### config.mk
export PLATFORM = ihp-sg13g2
export DESIGN_NAME = alu_mc
export DESIGN_NICKNAME = d
export VERILOG_FILES = /design/src/rtl/alu_mc.sv
export SDC_FILE = /design/constraint.sdc
export NUM_CORES = 1
export LEC_CHECK = 0
export BUFFER_PORTS_ARGS = -buffer_cell sg13g2_buf_4
export CAP_MARGIN = 20
export CORE_MARGIN = 20
export CORE_UTILIZATION = 30
export CTS_CLUSTER_DIAMETER = 200
export DETAILED_ROUTE_END_ITERATION = 10
export GPL_TIMING_DRIVEN = 0
export PLACE_DENSITY_LB_ADDON = 0.3
export SLEW_MARGIN = 10
export SYNTH_ARGS = -nofsm -noshare
export SYNTH_HDL_FRONTEND = slang
export SYNTH_SLANG_ARGS = --single-unit
### constraint.sdc
create_clock -name clk -period 2.8 [get_ports clk]
set_input_delay 0.56 -clock clk [delete_from_list [all_inputs] [get_ports clk]]
set_output_delay 0.56 -clock clk [all_outputs]
set_load 0.05 [all_outputs]
### src/rtl/alu_mc.sv
`default_nettype none
// ============================================================================
// Module      : alu_mc
// Description : Parametrised multi-cycle ALU. Single-cycle arithmetic/logic
//               opcodes produce a registered result one cycle after accept;
//               mulu (shift-add) and divu (restoring) iterate one bit per
//               cycle for WIDTH cycles. Operands enter via valid/ready, and
//               every result is announced by a one-cycle out_valid pulse.
// Ports       : clk, reset (sync, active-high)
//               in_valid / in_ready : operand handshake
//               X, Y [WIDTH], ALUctr [4] : operands and opcode
//               out_valid : pulse when R/Overflow/Zero were just written
//               R [WIDTH], Overflow, Zero : registered result and flags
//               busy : high during a multi-cycle operation (== ~in_ready)
// Revision    : 1.0 - initial release
// ============================================================================
module alu_mc #(
  parameter int WIDTH = 32
) (
  input  logic             clk,
  input  logic             reset,
  input  logic             in_valid,
  output logic             in_ready,
  input  logic [WIDTH-1:0] X,
  input  logic [WIDTH-1:0] Y,
  input  logic [3:0]       ALUctr,
  output logic             out_valid,
  output logic [WIDTH-1:0] R,
  output logic             Overflow,
  output logic             Zero,
  output logic             busy
);

  localparam int               c_CNT_W = $clog2(WIDTH + 1);
  localparam logic [c_CNT_W-1:0] c_LAST = c_CNT_W'(WIDTH - 1);

  localparam logic [3:0] c_OP_ADDU = 4'b0000;
  localparam logic [3:0] c_OP_ADD  = 4'b0001;
  localparam logic [3:0] c_OP_OR   = 4'b0010;
  localparam logic [3:0] c_OP_AND  = 4'b0011;
  localparam logic [3:0] c_OP_SUBU = 4'b0100;
  localparam logic [3:0] c_OP_SUB  = 4'b0101;
  localparam logic [3:0] c_OP_SLTU = 4'b0110;
  localparam logic [3:0] c_OP_SLT  = 4'b0111;
  localparam logic [3:0] c_OP_XOR  = 4'b1000;
  localparam logic [3:0] c_OP_NOR  = 4'b1001;
  localparam logic [3:0] c_OP_MULU = 4'b1010;
  localparam logic [3:0] c_OP_DIVU = 4'b1011;

  typedef enum logic [1:0] {
    S_IDLE = 2'd0,
    S_MUL  = 2'd1,
    S_DIV  = 2'd2
  } state_t;

  state_t               state_q, state_d;
  logic [c_CNT_W-1:0]   cnt_q, cnt_d;
  // Work register: upper half is accumulator (mul) or partial remainder (div),
  // lower half is the multiplier being shifted out (mul) or the dividend being
  // replaced by quotient bits (div).
  logic [2*WIDTH-1:0]   wk_q, wk_d;
  logic [WIDTH-1:0]     b_q, b_d;      // multiplicand or divisor
  logic                 dz_q, dz_d;    // divide-by-zero seen at accept
  logic [WIDTH-1:0]     r_q, r_d;
  logic                 ovf_q, ovf_d;
  logic                 zero_q, zero_d;
  logic                 ov_q, ov_d;

  // ---------------- single-cycle result ----------------
  logic [WIDTH-1:0] w_sum, w_dif, w_res;
  logic             w_ovf;

  assign w_sum = X + Y;
  assign w_dif = X - Y;

  always_comb begin
    w_res = '0;
    w_ovf = 1'b0;
    case (ALUctr)
      c_OP_ADDU: w_res = w_sum;
      c_OP_ADD: begin
        w_res = w_sum;
        w_ovf = (X[WIDTH-1] == Y[WIDTH-1]) && (w_sum[WIDTH-1] != X[WIDTH-1]);
      end
      c_OP_OR:   w_res = X | Y;
      c_OP_AND:  w_res = X & Y;
      c_OP_SUBU: w_res = w_dif;
      c_OP_SUB: begin
        w_res = w_dif;
        w_ovf = (X[WIDTH-1] != Y[WIDTH-1]) && (w_dif[WIDTH-1] != X[WIDTH-1]);
      end
      c_OP_SLTU: w_res = {{(WIDTH-1){1'b0}}, (X < Y)};
      c_OP_SLT:  w_res = {{(WIDTH-1){1'b0}}, ($signed(X) < $signed(Y))};
      c_OP_XOR:  w_res = X ^ Y;
      c_OP_NOR:  w_res = ~(X | Y);
      default: begin
        w_res = '0;
        w_ovf = 1'b0;
      end
    endcase
  end

  // ---------------- iteration steps ----------------
  logic [WIDTH:0]       w_madd;
  logic [2*WIDTH-1:0]   w_mstep;
  logic [WIDTH:0]       w_shift;
  logic [WIDTH:0]       w_sub;
  logic                 w_ge;
  logic [2*WIDTH-1:0]   w_dstep;

  // Shift-add: add multiplicand when the current multiplier LSB is set,
  // then shift the whole accumulator right by one.
  assign w_madd  = {1'b0, wk_q[2*WIDTH-1:WIDTH]} + (wk_q[0] ? {1'b0, b_q} : '0);
  assign w_mstep = {w_madd, wk_q[WIDTH-1:1]};

  // Restoring division. An explicit compare (rather than the subtractor's top
  // bit) keeps the divisor-zero case producing all-ones quotient bits.
  assign w_shift = {wk_q[2*WIDTH-1:WIDTH], wk_q[WIDTH-1]};
  assign w_sub   = w_shift - {1'b0, b_q};
  assign w_ge    = (w_shift >= {1'b0, b_q});
  assign w_dstep = w_ge ? {w_sub[WIDTH-1:0],   wk_q[WIDTH-2:0], 1'b1}
                        : {w_shift[WIDTH-1:0], wk_q[WIDTH-2:0], 1'b0};

  // ---------------- next-state ----------------
  always_comb begin
    state_d = state_q;
    cnt_d   = cnt_q;
    wk_d    = wk_q;
    b_d     = b_q;
    dz_d    = dz_q;
    r_d     = r_q;
    ovf_d   = ovf_q;
    zero_d  = zero_q;
    ov_d    = 1'b0;
    case (state_q)
      S_IDLE: begin
        if (in_valid) begin
          cnt_d = '0;
          case (ALUctr)
            c_OP_MULU: begin
              wk_d    = {{WIDTH{1'b0}}, Y};
              b_d     = X;
              state_d = S_MUL;
            end
            c_OP_DIVU: begin
              wk_d    = {{WIDTH{1'b0}}, X};
              b_d     = Y;
              dz_d    = (Y == '0);
              state_d = S_DIV;
            end
            default: begin
              r_d    = w_res;
              ovf_d  = w_ovf;
              zero_d = (w_res == '0);
              ov_d   = 1'b1;
            end
          endcase
        end
      end
      S_MUL: begin
        wk_d  = w_mstep;
        cnt_d = cnt_q + 1'b1;
        if (cnt_q == c_LAST) begin
          state_d = S_IDLE;
          r_d     = w_mstep[WIDTH-1:0];
          ovf_d   = |w_mstep[2*WIDTH-1:WIDTH];
          zero_d  = (w_mstep[WIDTH-1:0] == '0);
          ov_d    = 1'b1;
        end
      end
      S_DIV: begin
        wk_d  = w_dstep;
        cnt_d = cnt_q + 1'b1;
        if (cnt_q == c_LAST) begin
          state_d = S_IDLE;
          r_d     = w_dstep[WIDTH-1:0];
          ovf_d   = dz_q;
          zero_d  = (w_dstep[WIDTH-1:0] == '0);
          ov_d    = 1'b1;
        end
      end
      default: state_d = S_IDLE;
    endcase
  end

  always_ff @(posedge clk) begin
    if (reset) begin
      state_q <= S_IDLE;
      cnt_q   <= '0;
      wk_q    <= '0;
      b_q     <= '0;
      dz_q    <= 1'b0;
      r_q     <= '0;
      ovf_q   <= 1'b0;
      zero_q  <= 1'b1;
      ov_q    <= 1'b0;
    end else begin
      state_q <= state_d;
      cnt_q   <= cnt_d;
      wk_q    <= wk_d;
      b_q     <= b_d;
      dz_q    <= dz_d;
      r_q     <= r_d;
      ovf_q   <= ovf_d;
      zero_q  <= zero_d;
      ov_q    <= ov_d;
    end
  end

  assign in_ready  = (state_q == S_IDLE);
  assign busy      = ~in_ready;
  assign out_valid = ov_q;
  assign R         = r_q;
  assign Overflow  = ovf_q;
  assign Zero      = zero_q;

endmodule
`default_nettype wire

Word-level counts from Yosys, hierarchy flattened
Index checks and enable logic that the tools add are counted.
{"block": "classes", "magnitude_cmp": 3, "addsub": 5, "muxes": 33, "n_bitwise": 5, "reduce_logical": 22, "eq_ne": 24}
{"op": "32-bit case mux with 8 select lines", "count": 1}
{"op": "64-bit case mux with 3 select lines", "count": 1}
{"op": "32-bit two-way mux", "count": 5}
{"op": "32-bit logical NOT", "count": 4}
{"op": "64-bit two-way mux", "count": 2}
{"op": "64-bit case mux with 2 select lines", "count": 1}
{"op": "32-bit case mux with 3 select lines", "count": 1}
{"op": "32-bit less-than comparator", "count": 2}
{"op": "32-bit case mux with 2 select lines", "count": 1}
{"op": "32-bit subtractor", "count": 2}
{"op": "32-bit by 32-bit adder with 33-bit output", "count": 1}
{"op": "33-bit by 32-bit >= comparator with 1-bit output", "count": 1}
{"op": "32-bit adder", "count": 1}
{"op": "32-bit bitwise AND", "count": 1}
{"op": "32-bit inverter", "count": 1}
{"op": "32-bit OR", "count": 1}
{"op": "32-bit OR reduction", "count": 1}
{"op": "32-bit bitwise XOR", "count": 1}
{"op": "4-bit by 3-bit equality test with 1-bit output, second input constant", "count": 4}
{"op": "4-bit equality test, second input constant", "count": 4}
{"op": "6-bit case mux with 2 select lines", "count": 1}
{"op": "3-bit AND reduction", "count": 4}
{"op": "1-bit two-way mux", "count": 11}
{"op": "4-bit by 2-bit equality test with 1-bit output, second input constant", "count": 2}
{"op": "24 further kinds", "count": 38}
{"block": "word_totals", "reg_bits": 140, "wordCells": 101, "out_inout_bits": 37, "input_bits": 71}

Longest topological paths before layout
Gate-level depths: netlist of the first run.
{"block": "depth", "word_depth": 7, "depth_mapped": 21, "depth_no_buf": 15}

Least setup slack after synthesis of the first run
No wires, ideal clock.
{"block": "synth_timing", "path_type": "input port to flip-flop", "start": "input X[5]", "end": "register zero_q (netlist: Zero)", "t_arrival_ns": 2.655, "setup_ns": 0.121, "setup_slack_ns": 0.024, "stages": 18, "required_ns": 2.679, "path_buffers": 3, "cell_sequence": "buf_4 xnor2_1 nand3_1 buf_2 nor4_1 nor3_2 a21o_1 buf_2 a21oi_2 nor2_1 a221oi_1 nor2_1 mux2_1 a21o_1 or3_1 nor4_1 nand4_1 nand3_1"}
{"block": "synth_between", "elab_chain_len": 7, "elab_cells_between_ends": 13, "cone_classes": "add/sub (2); order compare (2); mux (4); bitwise (4); reduce/logical (1)"}
{"element": "start, declared", "line": "24", "text": "input logic [WIDTH-1:0] X,"}
{"element": "parallel branches: the longest is 2 deep, another holds 32-bit adder"}
{"element": "32-bit case mux with 8 select lines (*)", "line": "79", "text": "case (ALUctr)"}
{"element": "32-bit logical NOT (*)", "line": "154", "text": "zero_d = (w_res == '0);"}
{"element": "1-bit two-way mux (*)", "line": "139", "text": "case (ALUctr)"}
{"element": "1-bit two-way mux (*)", "line": "137", "text": "if (in_valid) begin"}
{"element": "1-bit case mux with 3 select lines (*)", "line": "135", "text": "case (state_q)"}
{"element": "end signal, assigned", "line": "205", "text": "zero_q <= zero_d;"}
{"element": "end, declared", "line": "66", "text": "logic zero_q, zero_d;"}
Every way passes the cells marked *. The select of a mux whose other input is x is not followed.
A chain may end at the register's enable or synchronous reset.

Worst setup path after layout of the first run
{"block": "layout_timing", "start": "input Y[2]", "end": "register zero_q (netlist: Zero)"}
{"block": "layout_between", "elab_chain_len": 7, "elab_cells_between_ends": 13, "cone_classes": "add/sub (2); order compare (2); mux (4); bitwise (4); reduce/logical (1)"}
{"element": "start, declared", "line": "25", "text": "input logic [WIDTH-1:0] Y,"}
{"element": "parallel branches: the longest is 2 deep, another holds 32-bit adder"}
{"element": "32-bit case mux with 8 select lines (*)", "line": "79"}
{"element": "32-bit logical NOT (*)", "line": "154"}
{"element": "1-bit two-way mux (*)", "line": "139"}
{"element": "1-bit two-way mux (*)", "line": "137"}
{"element": "1-bit case mux with 3 select lines (*)", "line": "135"}
Marked as above.

==> metrics.yaml, run 1 <==
worst_setup_path:
  worst_setup_path_end_kind: "flip-flop"
  cp.arrival_ns: 3.26
  path_max_fanout: 5
  start_kind: "input pin"
  worstSetupPathType: "in2reg"
  worstPathRequired_ns: 2.97
floorplan:
  fp-row-count: 88
  dieHeight_um: 376.3
  die-width_um: 376.3
  coreArea_um2: 111800
  pin_count: 108
  well_tap_count: 0
  initial_core_util: 0.3036
  die_area_um2: 141600
sta:
  period_needed_ns: 3.096
  finClkSkew_ns: 0.007327
  rsz0062_at_grt: "yes"
  drv_slew: 0
  finalCritPeriodShare: 1.106
  hold_ws_ns: 0.3117
  maxSlewHeadroom: 0.8102
  worst-slew-pin-transition_ns: 0.4758
  hold_viol: 0
  setup_viol: 38
  drv_fanout: 1
  final.setup.tns_ns: -3.689
  fmax_mhz: 323.0
  setup_slack_ns: -0.2964
detailed_routing:
  dr.pass1.iters: 5
  drc: 0
  routed_via_density: 6.759
  wl_metal3_mm: 53.80
  drt-metal2-wl_mm: 57.19
  wl_mm: 124.2
  via_count: 24670
  antenna_left: 0
  metal4_length_mm: 12.85
  wl_per_cell_um: 34.04
  detail_route.iter0.violations: 2344
placement:
  dp_hpwl_mm: 99.73
  gp_congestion: 0.5164
  place_ws_ns: -1.272
  port_buffers: 52
logic_synthesis:
  yosys_warnings: 1
  ys_seq_area_frac: 0.2021
  postSynthCellCount: 2995
  ys_ff_latch: 140
  syn_area_per_cell_um2: 11.33
  synthesis.area_um2: 33930
  synth_cell_types: 38
  synth_ff_type: "dfrbpq_1"
finish:
  seqCellArea_um2: 6869
  multi_input_area_um2: 23750
  fin_nets: 3710
  fillCellCount: 7496
  n_antenna_cell: 0
  mostFrequentLayoutCell: "buf_1"
  drive_gt1_frac: 0.1422
  mostFrequentLayoutCells: "buf_1 (521), o21ai_1 (362), nor2_1 (342)"
  area_growth_pct: 27.00
cts:
  cts_buffer_depth: 3
  cts_tree: "done"
  cts_root_buffer: "buf_16"
  cts_hold_buf: 0
  worstSkewPairLatency_ns: 0.30
  numClockSinks: 140
  ctsHtreeMaxLevel: 5
  cts_buffers: 49
  path_clk_slew_ns: 0.02
grt:
  antenna_found_initial: 0
  grt_pass1_wl_mm: 174.4
  metal4_usage: 0.009820
  use_metal3: 0.1713
  busiest_layer: "Metal2"
  use_metal2: 0.2619
  grt_pass1_vias: 22860
  grt-ovfl-total: 0
  grt_max_degree: 17
  grtUsageTotal: 0.1083
power:
  p_per_area_nw_per_um2: 269.6
  vdd_drop_max_v: 0.005924
  totalPowerFinal_mw: 11.62
  p_leak_nw: 4485
status:
  violations: "fanout limit, setup timing"
  status: "finished, violations left"
worst_hold_path:
  min_path_type: "reg2reg"
job:
  cap_violations: 0
layer usage:
| metal | vias to the layer above | share of wire |
|---|---|---|
| Metal5 | - | 0.0029 |
| Metal2 | 11560 | 0.46 |
| Metal4 | 47 | 0.10 |
| Metal3 | 1462 | 0.43 |
| Metal1 | 11600 | - |
stage by stage:
step,instances,util,instance area [µm²]
finish,3649,0.3856,43100
global placement,3186,0.3194,35700
floorplan,3134,-,34940
CTS,3551,0.3689,41230
global route,3649,0.3856,43100
detailed placement,3405,0.3336,37290
cell type report:
cell class,count,share of cell area
inverter,106,0.01372
sequential,140,0.1594
clock inverter,12,0.001516
timing repair buffer,474,0.1200
clock buffer,49,0.05157
buffer,364,0.07923
multi-input combinational,2364,0.5510
tie,140,0.02358
kinds of logic after synthesis:
| logic type | share of synthesized area |
|---|---|
| xor gates and xnor gates | 0.06631 |
| muxes | 0.02674 |
| and+or+nand+nor | 0.3476 |
| DFF | 0.2021 |
| other | 0.0002139 |
| AOI/OAI and AO/OA | 0.2424 |
| buffers and inverters | 0.1145 |
synthesized netlist by cell type (50+ instances only):
| library cell | n | area (µm²) |
|---|---|---|
| nand2_1 | 306 | 2221 |
| a221oi_1 | 73 | 1060 |
| nor2_1 | 360 | 2613 |
| buf_1 | 271 | 1967 |
| buf_2 | 81 | 734.8 |
| dfrbpq_1 | 140 | 6858 |
| nor3_1 | 99 | 898.1 |
| inv_1 | 106 | 577.0 |
| and2_1 | 64 | 580.6 |
| a21o_1 | 50 | 635.0 |
| a21oi_1 | 230 | 2087 |
| a22oi_1 | 103 | 1117 |
| nand3_1 | 137 | 1243 |
| nand2b_1 | 61 | 553.4 |
| xnor2_1 | 110 | 1597 |
| o21ai_1 | 362 | 3284 |
| nor4_1 | 56 | 609.6 |
| mux2_1 | 50 | 907.2 |
flip-flops by register name (all words and copies together), names as in the netlist:
register,count
out_valid,1
dz_q,1
cnt_q,6
Overflow,1
Zero,1
wk_q,64
state_q,2
b_q,32
R,32
critical path, cell delays in order:
cell      delay, ns
buf_16         0.06
buf_16         0.07
buf_16         0.07
nand2_2        0.04
nand4_1        0.20
nand3b_1       0.22
nand3_1        0.11
a21o_1         0.16
nand4_1        0.18
buf_2          0.15
a22oi_1        0.19
nor3_2         0.08
a221oi_1       0.18
xnor2_1        0.18
a221oi_1       0.26
nand4_1        0.17
nor3_2         0.09
nand4_1        0.20
nand3_1        0.07
final timing paths:
check | from | end | slack [ns] | cells past startpoint
worst max-delay path | Y[2] | Zero | -0.30 | 19
worst min-delay path | cnt_q[2] | cnt_q[2] | 0.31 | 2
worst max register to register | wk_q[0] | Overflow | -0.28 | 21
worst min register to register | cnt_q[2] | cnt_q[2] | 0.31 | 2
power by group:
group          internal, mW  switching [mW]
registers              3.05           0.127
logic                  2.21            2.73
clock network          2.55           0.953
what timing repair did:
| item | 4_1_cts | 5_1_grt |
|---|---|---|
| setup buffers | 96 | 111 |
| cloned | 0 | 0 |
| endpoints found under the setup margin | 122 | 87 |
| pin swaps | 137 | 133 |
| gates resized for setup | 206 | 172 |
Note: power is estimated with default switching activity, not from simulation.
==> run 2, diff against run 1 <==
- CORE_MARGIN: 20 -> not set
- PLACE_DENSITY: not set -> 0.51
- PLACE_DENSITY_LB_ADDON: 0.3 -> not set
==> run 2 against run 1 <==
  * The flow still finishes with violations (fanout limit, setup timing)
  * First-iteration DRC count shrank 15%
  * Critical path depth is the same
  * Fmax shrank 1.4%
  * Clock power is essentially flat
  * Worst setup slack lost 0.044 ns
  * Largest cell class unchanged
  * Highest routed layer unchanged
==> metrics.yaml, run 2 (synthesis results as in run 1) <==
finish:
  fillCellCount: 7508  # +0.16%
  mostFrequentLayoutCell: "buf_1"
  largest_reg_flops: 64  # unchanged
  n_antenna_cell: 0  # unchanged
  fin_nets: 3725  # +0.40%
  regMostFlops: "wk_q"
  mostFrequentLayoutCells: "buf_1 (541), o21ai_1 (362), nor2_1 (336)"
  fin_cells: 3664  # +0.41%
  drive_gt1_frac: 0.1523  # +0.01006
  area_growth_pct: 28.21
  final_cell_area_um2: 43510  # +0.95%
sta:
  finalCritPeriodShare: 1.121  # +0.01562
  setup_slack_ns: -0.3401  # -0.04374 ns
  setup_viol: 41  # +7.9%
  rsz0062_at_grt: "yes"
  drv_fanout: 1  # unchanged
  worst-slew-pin-transition_ns: 0.5027  # +0.02693 ns
  finClkSkew_ns: 0.01208  # +0.004755 ns
  drv_slew: 0  # unchanged
  period_needed_ns: 3.140  # +0.04374 ns
  hold_viol: 0  # unchanged
  hold_ws_ns: 0.3007  # -0.01100 ns
  fmax_mhz: 318.5  # -1.4%
  maxSlewHeadroom: 0.7995  # -0.01074
worst_setup_path:
  r2r_cells: 23  # +9.5%
  cp-startpoint: "X[1]"
  worstPathCellList: "buf_1, buf_2, a21o_1, buf_1, a221oi_1, buf_2, o21ai_1, nand3_1, xnor2_1, a221oi_1, buf_2, nand4_1, nor4_2, nand4_1, nor4_2, nand4_1, nor3_1, nand4_1, nand3_1"
  r2r-end: "wk_q[0]"
  worst_setup_path_end_kind: "flip-flop"
  crit_family: "simple AND/OR/NAND/NOR gates"
  critical-path-slowest-cell: "nand4_1"
  cpMostUsedCell: "nand4_1"
  reg2reg_from: "wk_q[42]"
  worst_path_largest_cell_delay_ns: 0.28  # +0.02 ns
  crit_buf_inv: 5  # +1
  cp.arrival_ns: 3.31  # +0.05 ns
  worstSetupPathType: "in2reg"
  path_max_fanout: 8  # +3
  start_kind: "input pin"
  ff2ff_setup_slack_ns: -0.19  # +0.09 ns
  worstPathRequired_ns: 2.97  # about the same
job:
  cap_violations: 0  # unchanged
placement:
  port_buffers: 52  # unchanged
  dp.cells: 3405  # unchanged
  dp_hpwl_mm: 103.9  # +4.1%
  gp_congestion: 0.5234  # +1.4%
  placed_area_um2: 37290  # unchanged
floorplan:
  dieHeight_um: 371.3  # -1.3%
  die-width_um: 371.3  # -1.3%
  well_tap_count: 0  # unchanged
  coreArea_um2: 111800  # unchanged
  pin_count: 108  # unchanged
  initial_core_util: 0.3036  # unchanged
  die_area_um2: 137900  # -2.6%
  fp-row-count: 88  # unchanged
detailed_routing:
  dr.pass1.iters: 5  # unchanged
  antenna_left: 0  # unchanged
  via_count: 24360  # -1.2%
  wl_per_cell_um: 34.99  # +2.8%
  drc: 0  # unchanged
  routed_via_density: 6.648  # -1.6%
  wl_mm: 128.2  # +3.2%
  metal4_length_mm: 12.10  # -5.9%
  wl_metal3_mm: 55.76  # +3.6%
  detail_route.iter0.violations: 2003  # -15%
  drt-metal2-wl_mm: 60.06  # +5.0%
grt:
  grtUsageTotal: 0.1174  # +0.009106
  grt-ovfl-total: 0  # unchanged
  grt_pass1_wl_mm: 181.5  # +4.1%
  grt_max_degree: 17  # unchanged
  antenna_found_initial: 0  # unchanged
  grt_pass1_vias: 23150  # +1.3%
cts:
  path_clk_slew_ns: 0.02  # about the same
  cts_buffers: 49  # unchanged
  numClockSinks: 140  # unchanged
  ctsHtreeMaxLevel: 5  # unchanged
  cts_buffer_depth: 3  # unchanged
  cts_tree: "done"
  worstSkewPairLatency_ns: 0.30  # about the same
  cts_root_buffer: "buf_16"
status:
  status: "finished, violations left"
  violations: "fanout limit, setup timing"
worst_hold_path:
  hold_start: "cnt_q[2]"
  worstHoldEndpoint: "cnt_q[2]"
  min_delay_path_depth: 2  # unchanged
  min_path_type: "reg2reg"
power:
  vdd_drop_max_v: 0.05268  # +790%
  p_leak_nw: 4465  # -0.45%
  p_per_area_nw_per_um2: 268.3  # -0.48%
==> run 2: changes by cell type in the layout (fill, tap and decap cells not counted), sizes merged <==
cell | before | now
buf | 887 | 902
==> run 2: worst max path at each step <==
| stage | depth (start not counted) | to | slack, ns |
|---|---|---|---|
| after floorplan | 18 | Zero | 0.02 |
| after global placement | 18 | Zero | -1.06 |
| after detailed placement | 18 | b_q[21] | -1.39 |
| after CTS | 22 | wk_q[0] | -0.21 |
| after global routing | 21 | Zero | -0.43 |
| final | 19 | Zero | -0.34 |
==> run 2: metrics by stage <==
stage / worst slack (ns) / total power [mW] / TNS [ns] / utilization
floorplan: 0.02439 / 5.749 / 0 / -
global placement: -1.059 / 6.857 / -62.96 / 0.3194
CTS: -0.2122 / 11.15 / -3.921 / 0.3744
global route: -0.4301 / 12.16 / -12.05 / 0.3893
detailed placement: -1.392 / 7.046 / -109.20 / 0.3336
finish: -0.3401 / 11.67 / -3.709 / 0.3893
==> run 2: final cells by class <==
cell class                 count  area (µm²)  area share
tie                          140        1016     0.02335
clock buffer                  49        2223     0.05109
buffer                       359        3455     0.07940
multi-input combinational   2364       23930      0.5499
clock inverter                12       65.32    0.001501
sequential                   140        6884      0.1582
inverter                     106       591.5     0.01360
timing repair buffer         494        5347      0.1229
==> run 2: tightest hold or removal path, cell delays in order (launching register included) <==
cell      delay (ns)
dfrbpq_1        0.18
a21oi_1         0.05
nor3_1          0.04
==> run 2: where the power goes <==
part	switching (mW)	total, mW	internal, mW
combinational	2.78	4.96	2.18
sequential	0.137	3.19	3.06
clock	0.972	3.52	2.55
==> run 2: what timing repair did <==
item	in CTS	in global routing
pin swaps	159	174
endpoints found under the setup margin	125	103
hold buffers	0	0
setup buffers	179	65
gates resized for setup	234	208
cloned	0	0
==> run 2: routing by layer <==
metal   GRT usage  part of all wire
Metal2     0.2839              0.47
Metal3     0.1835              0.43
Metal4    0.01227             0.094
Metal5  0.0002730            0.0024
==> run 3, diff against run 2 <==
- CORE_UTILIZATION: 30 -> 48
- CTS_CLUSTER_SIZE: not set -> 6
- PLACE_DENSITY: 0.51 -> 0.72
==> run 3 against run 2 <==
  * The run still ends with fanout limit, setup timing unresolved
  * Power is 9.9% lower
  * Non-clock buffer count rose by 25
  * Sequential cell count did not move
  * Combinational power shrank 2%
  * First-iteration DRC count grew 53%
  * Cell area down 1.9%
  * Clock power shrank 29%
  * Critical path depth increased by 1
  * Utilization increased by 23 points
==> metrics.yaml, run 3 (synthesis results as in run 1) <==
worst_hold_path:
  hold_start: "cnt_q[2]"
  min_delay_path_depth: 2  # unchanged
  worstHoldEndpoint: "cnt_q[2]"
  min_path_type: "reg2reg"
finish:
  fin_cells: 3689  # +0.68%
  fin_util: 0.6164  # +0.2272
  regMostFlops: "wk_q"
  area_growth_pct: 25.76
  n_antenna_cell: 0  # unchanged
  largest_reg_flops: 64  # unchanged
  mostFrequentLayoutCells: "buf_1 (569), o21ai_1 (362), nor2_1 (343)"
  mostFrequentLayoutCell: "buf_1"
  fin_nets: 3750  # +0.67%
  final_cell_area_um2: 42680  # -1.9%
  drive_gt1_frac: 0.1407  # -0.01160
worst_setup_path:
  worstPathRequired_ns: 3.05  # +0.08 ns
  r2r_cells: 20  # -13%
  worst_setup_path_end_kind: "flip-flop"
  ff2ff_setup_slack_ns: -0.22  # -0.03 ns
  worstSetupPathType: "in2reg"
  reg2reg_from: "wk_q[43]"
  path_max_fanout: 8  # unchanged
  start_kind: "input pin"
  cp.arrival_ns: 3.31  # about the same
  r2r-end: "Overflow"
detailed_routing:
  wl_per_cell_um: 32.72  # -6.5%
  drc: 0  # unchanged
  routed_via_density: 7.051  # +6.1%
  antenna_left: 0  # unchanged
  via_count: 26010  # +6.8%
  wl_mm: 120.7  # -5.9%
  dr.pass1.iters: 5  # unchanged
  detail_route.iter0.violations: 3066  # +53%
grt:
  grtUsageTotal: 0.1648  # +0.04737
  grt_pass1_vias: 23500  # +1.5%
  antenna_found_initial: 0  # unchanged
  grt_max_degree: 17  # unchanged
  grt-ovfl-total: 0  # unchanged
  grt_pass1_wl_mm: 171.3  # -5.6%
floorplan:
  initial_core_util: 0.4902  # +0.1865
  fp-row-count: 69  # -22%
  pin_count: 108  # unchanged
  dieHeight_um: 300.9  # -19%
  coreArea_um2: 69230  # -38%
  die_area_um2: 90530  # -34%
  die-width_um: 300.9  # -19%
  well_tap_count: 0  # unchanged
cts:
  cts_buffer_depth: 3  # unchanged
  cts_tree: "done"
  ctsHtreeMaxLevel: 5  # unchanged
  cts_buffers: 49  # unchanged
  numClockSinks: 140  # unchanged
  cts_root_buffer: "buf_8"
  path_clk_slew_ns: 0.03  # about the same
  worstSkewPairLatency_ns: 0.38  # +0.08 ns
placement:
  dp_hpwl_mm: 93.82  # -9.7%
  port_buffers: 52  # unchanged
  gp_congestion: 0.6041  # +15%
  dp.cells: 3405  # unchanged
  placed_area_um2: 37290  # unchanged
sta:
  rsz0062_at_grt: "yes"
  fmax_mhz: 326.9  # +2.6%
  setup_slack_ns: -0.2592  # +0.08099 ns
  finClkSkew_ns: 0.009132  # -0.002949 ns
  maxSlewHeadroom: 0.8335  # +0.03397
  finalCritPeriodShare: 1.093  # -0.02892
  hold_ws_ns: 0.3026  # +0.001869 ns
  drv_fanout: 1  # unchanged
  period_needed_ns: 3.059  # -0.08099 ns
  setup_viol: 35  # -15%
  hold_viol: 0  # unchanged
  drv_slew: 0  # unchanged
  worst-slew-pin-transition_ns: 0.4176  # -0.08517 ns
power:
  vdd_drop_max_v: 0.01070  # -80%
  totalPowerFinal_mw: 10.52  # -9.9%
  p_leak_nw: 1906  # -57%
  p_per_area_nw_per_um2: 246.6  # -8.1%
status:
  status: "finished, violations left"
  violations: "fanout limit, setup timing"
job:
  cap_violations: 0  # unchanged
-- run 3: report_power, final --
group | internal (mW) | total (mW) | switching (mW)
clock network | 1.71 | 2.50 | 0.790
logic | 2.11 | 4.85 | 2.74
registers | 3.05 | 3.17 | 0.126
total | 6.87 | 10.5 | 3.66
-- run 3: cell type report --
cell class	instances	area, µm²
timing repair buffer	520	5483
buffer	358	3349
sequential	140	6869
inverter	106	596.9
clock inverter	12	65.32
tie	140	1016
clock buffer	49	1504
fill	3843	26560
multi-input combinational	2364	23790
-- run 3: critical path: stages --
cell,delay (ns)
buf_4,0.10
buf_8,0.10
nand3b_1,0.17
and2_1,0.13
buf_1,0.09
a21o_1,0.14
a22oi_1,0.12
buf_2,0.15
and2_1,0.17
a221oi_1,0.12
mux2_1,0.16
nand3_1,0.08
buf_4,0.10
nor4_2,0.18
nand3_1,0.21
a221oi_1,0.18
nand4_1,0.17
nor3_1,0.16
nand4_1,0.17
nand3_1,0.07
-- run 3: layer usage --
layer   vias up  track usage  share of wire  wire length [µm]
Metal3     2401       0.2360           0.40             48030
Metal4      151      0.05042           0.18             21420
Metal1    11690            -              -                 -
Metal2    11770       0.3909           0.42             50460
Metal5        -     0.001719         0.0067               805
-- run 3: worst max path at each step --
stage | start | to | slack [ns] | cells after the start
after floorplan | X[5] | Zero | 0.02 | 18
after global placement | X[5] | Zero | -1.0 | 18
after detailed placement | ALUctr[0] | b_q[26] | -1.32 | 18
after CTS | b_q[12] | wk_q[44] | -0.02 | 22
after global routing | wk_q[43] | Overflow | -0.38 | 20
final | Y[1] | Zero | -0.26 | 20
-- run 3: timing repair --
item / CTS / global route
cloned: 0 / 0
setup buffers: 164 / 102
pin swaps: 118 / 198
endpoints found under the hold margin: 0 / 0
gates resized for setup: 229 / 161
setup endpoints to repair: 117 / 61
hold buffers: 0 / 0
-- run 3: per-stage QoR --
step                setup TNS [ns]  setup slack, ns
floorplan                        0          0.02439
global placement            -40.64          -0.9955
detailed placement          -91.23           -1.318
CTS                       -0.04829         -0.02119
global route                -9.391          -0.3769
finish                      -3.095          -0.2592
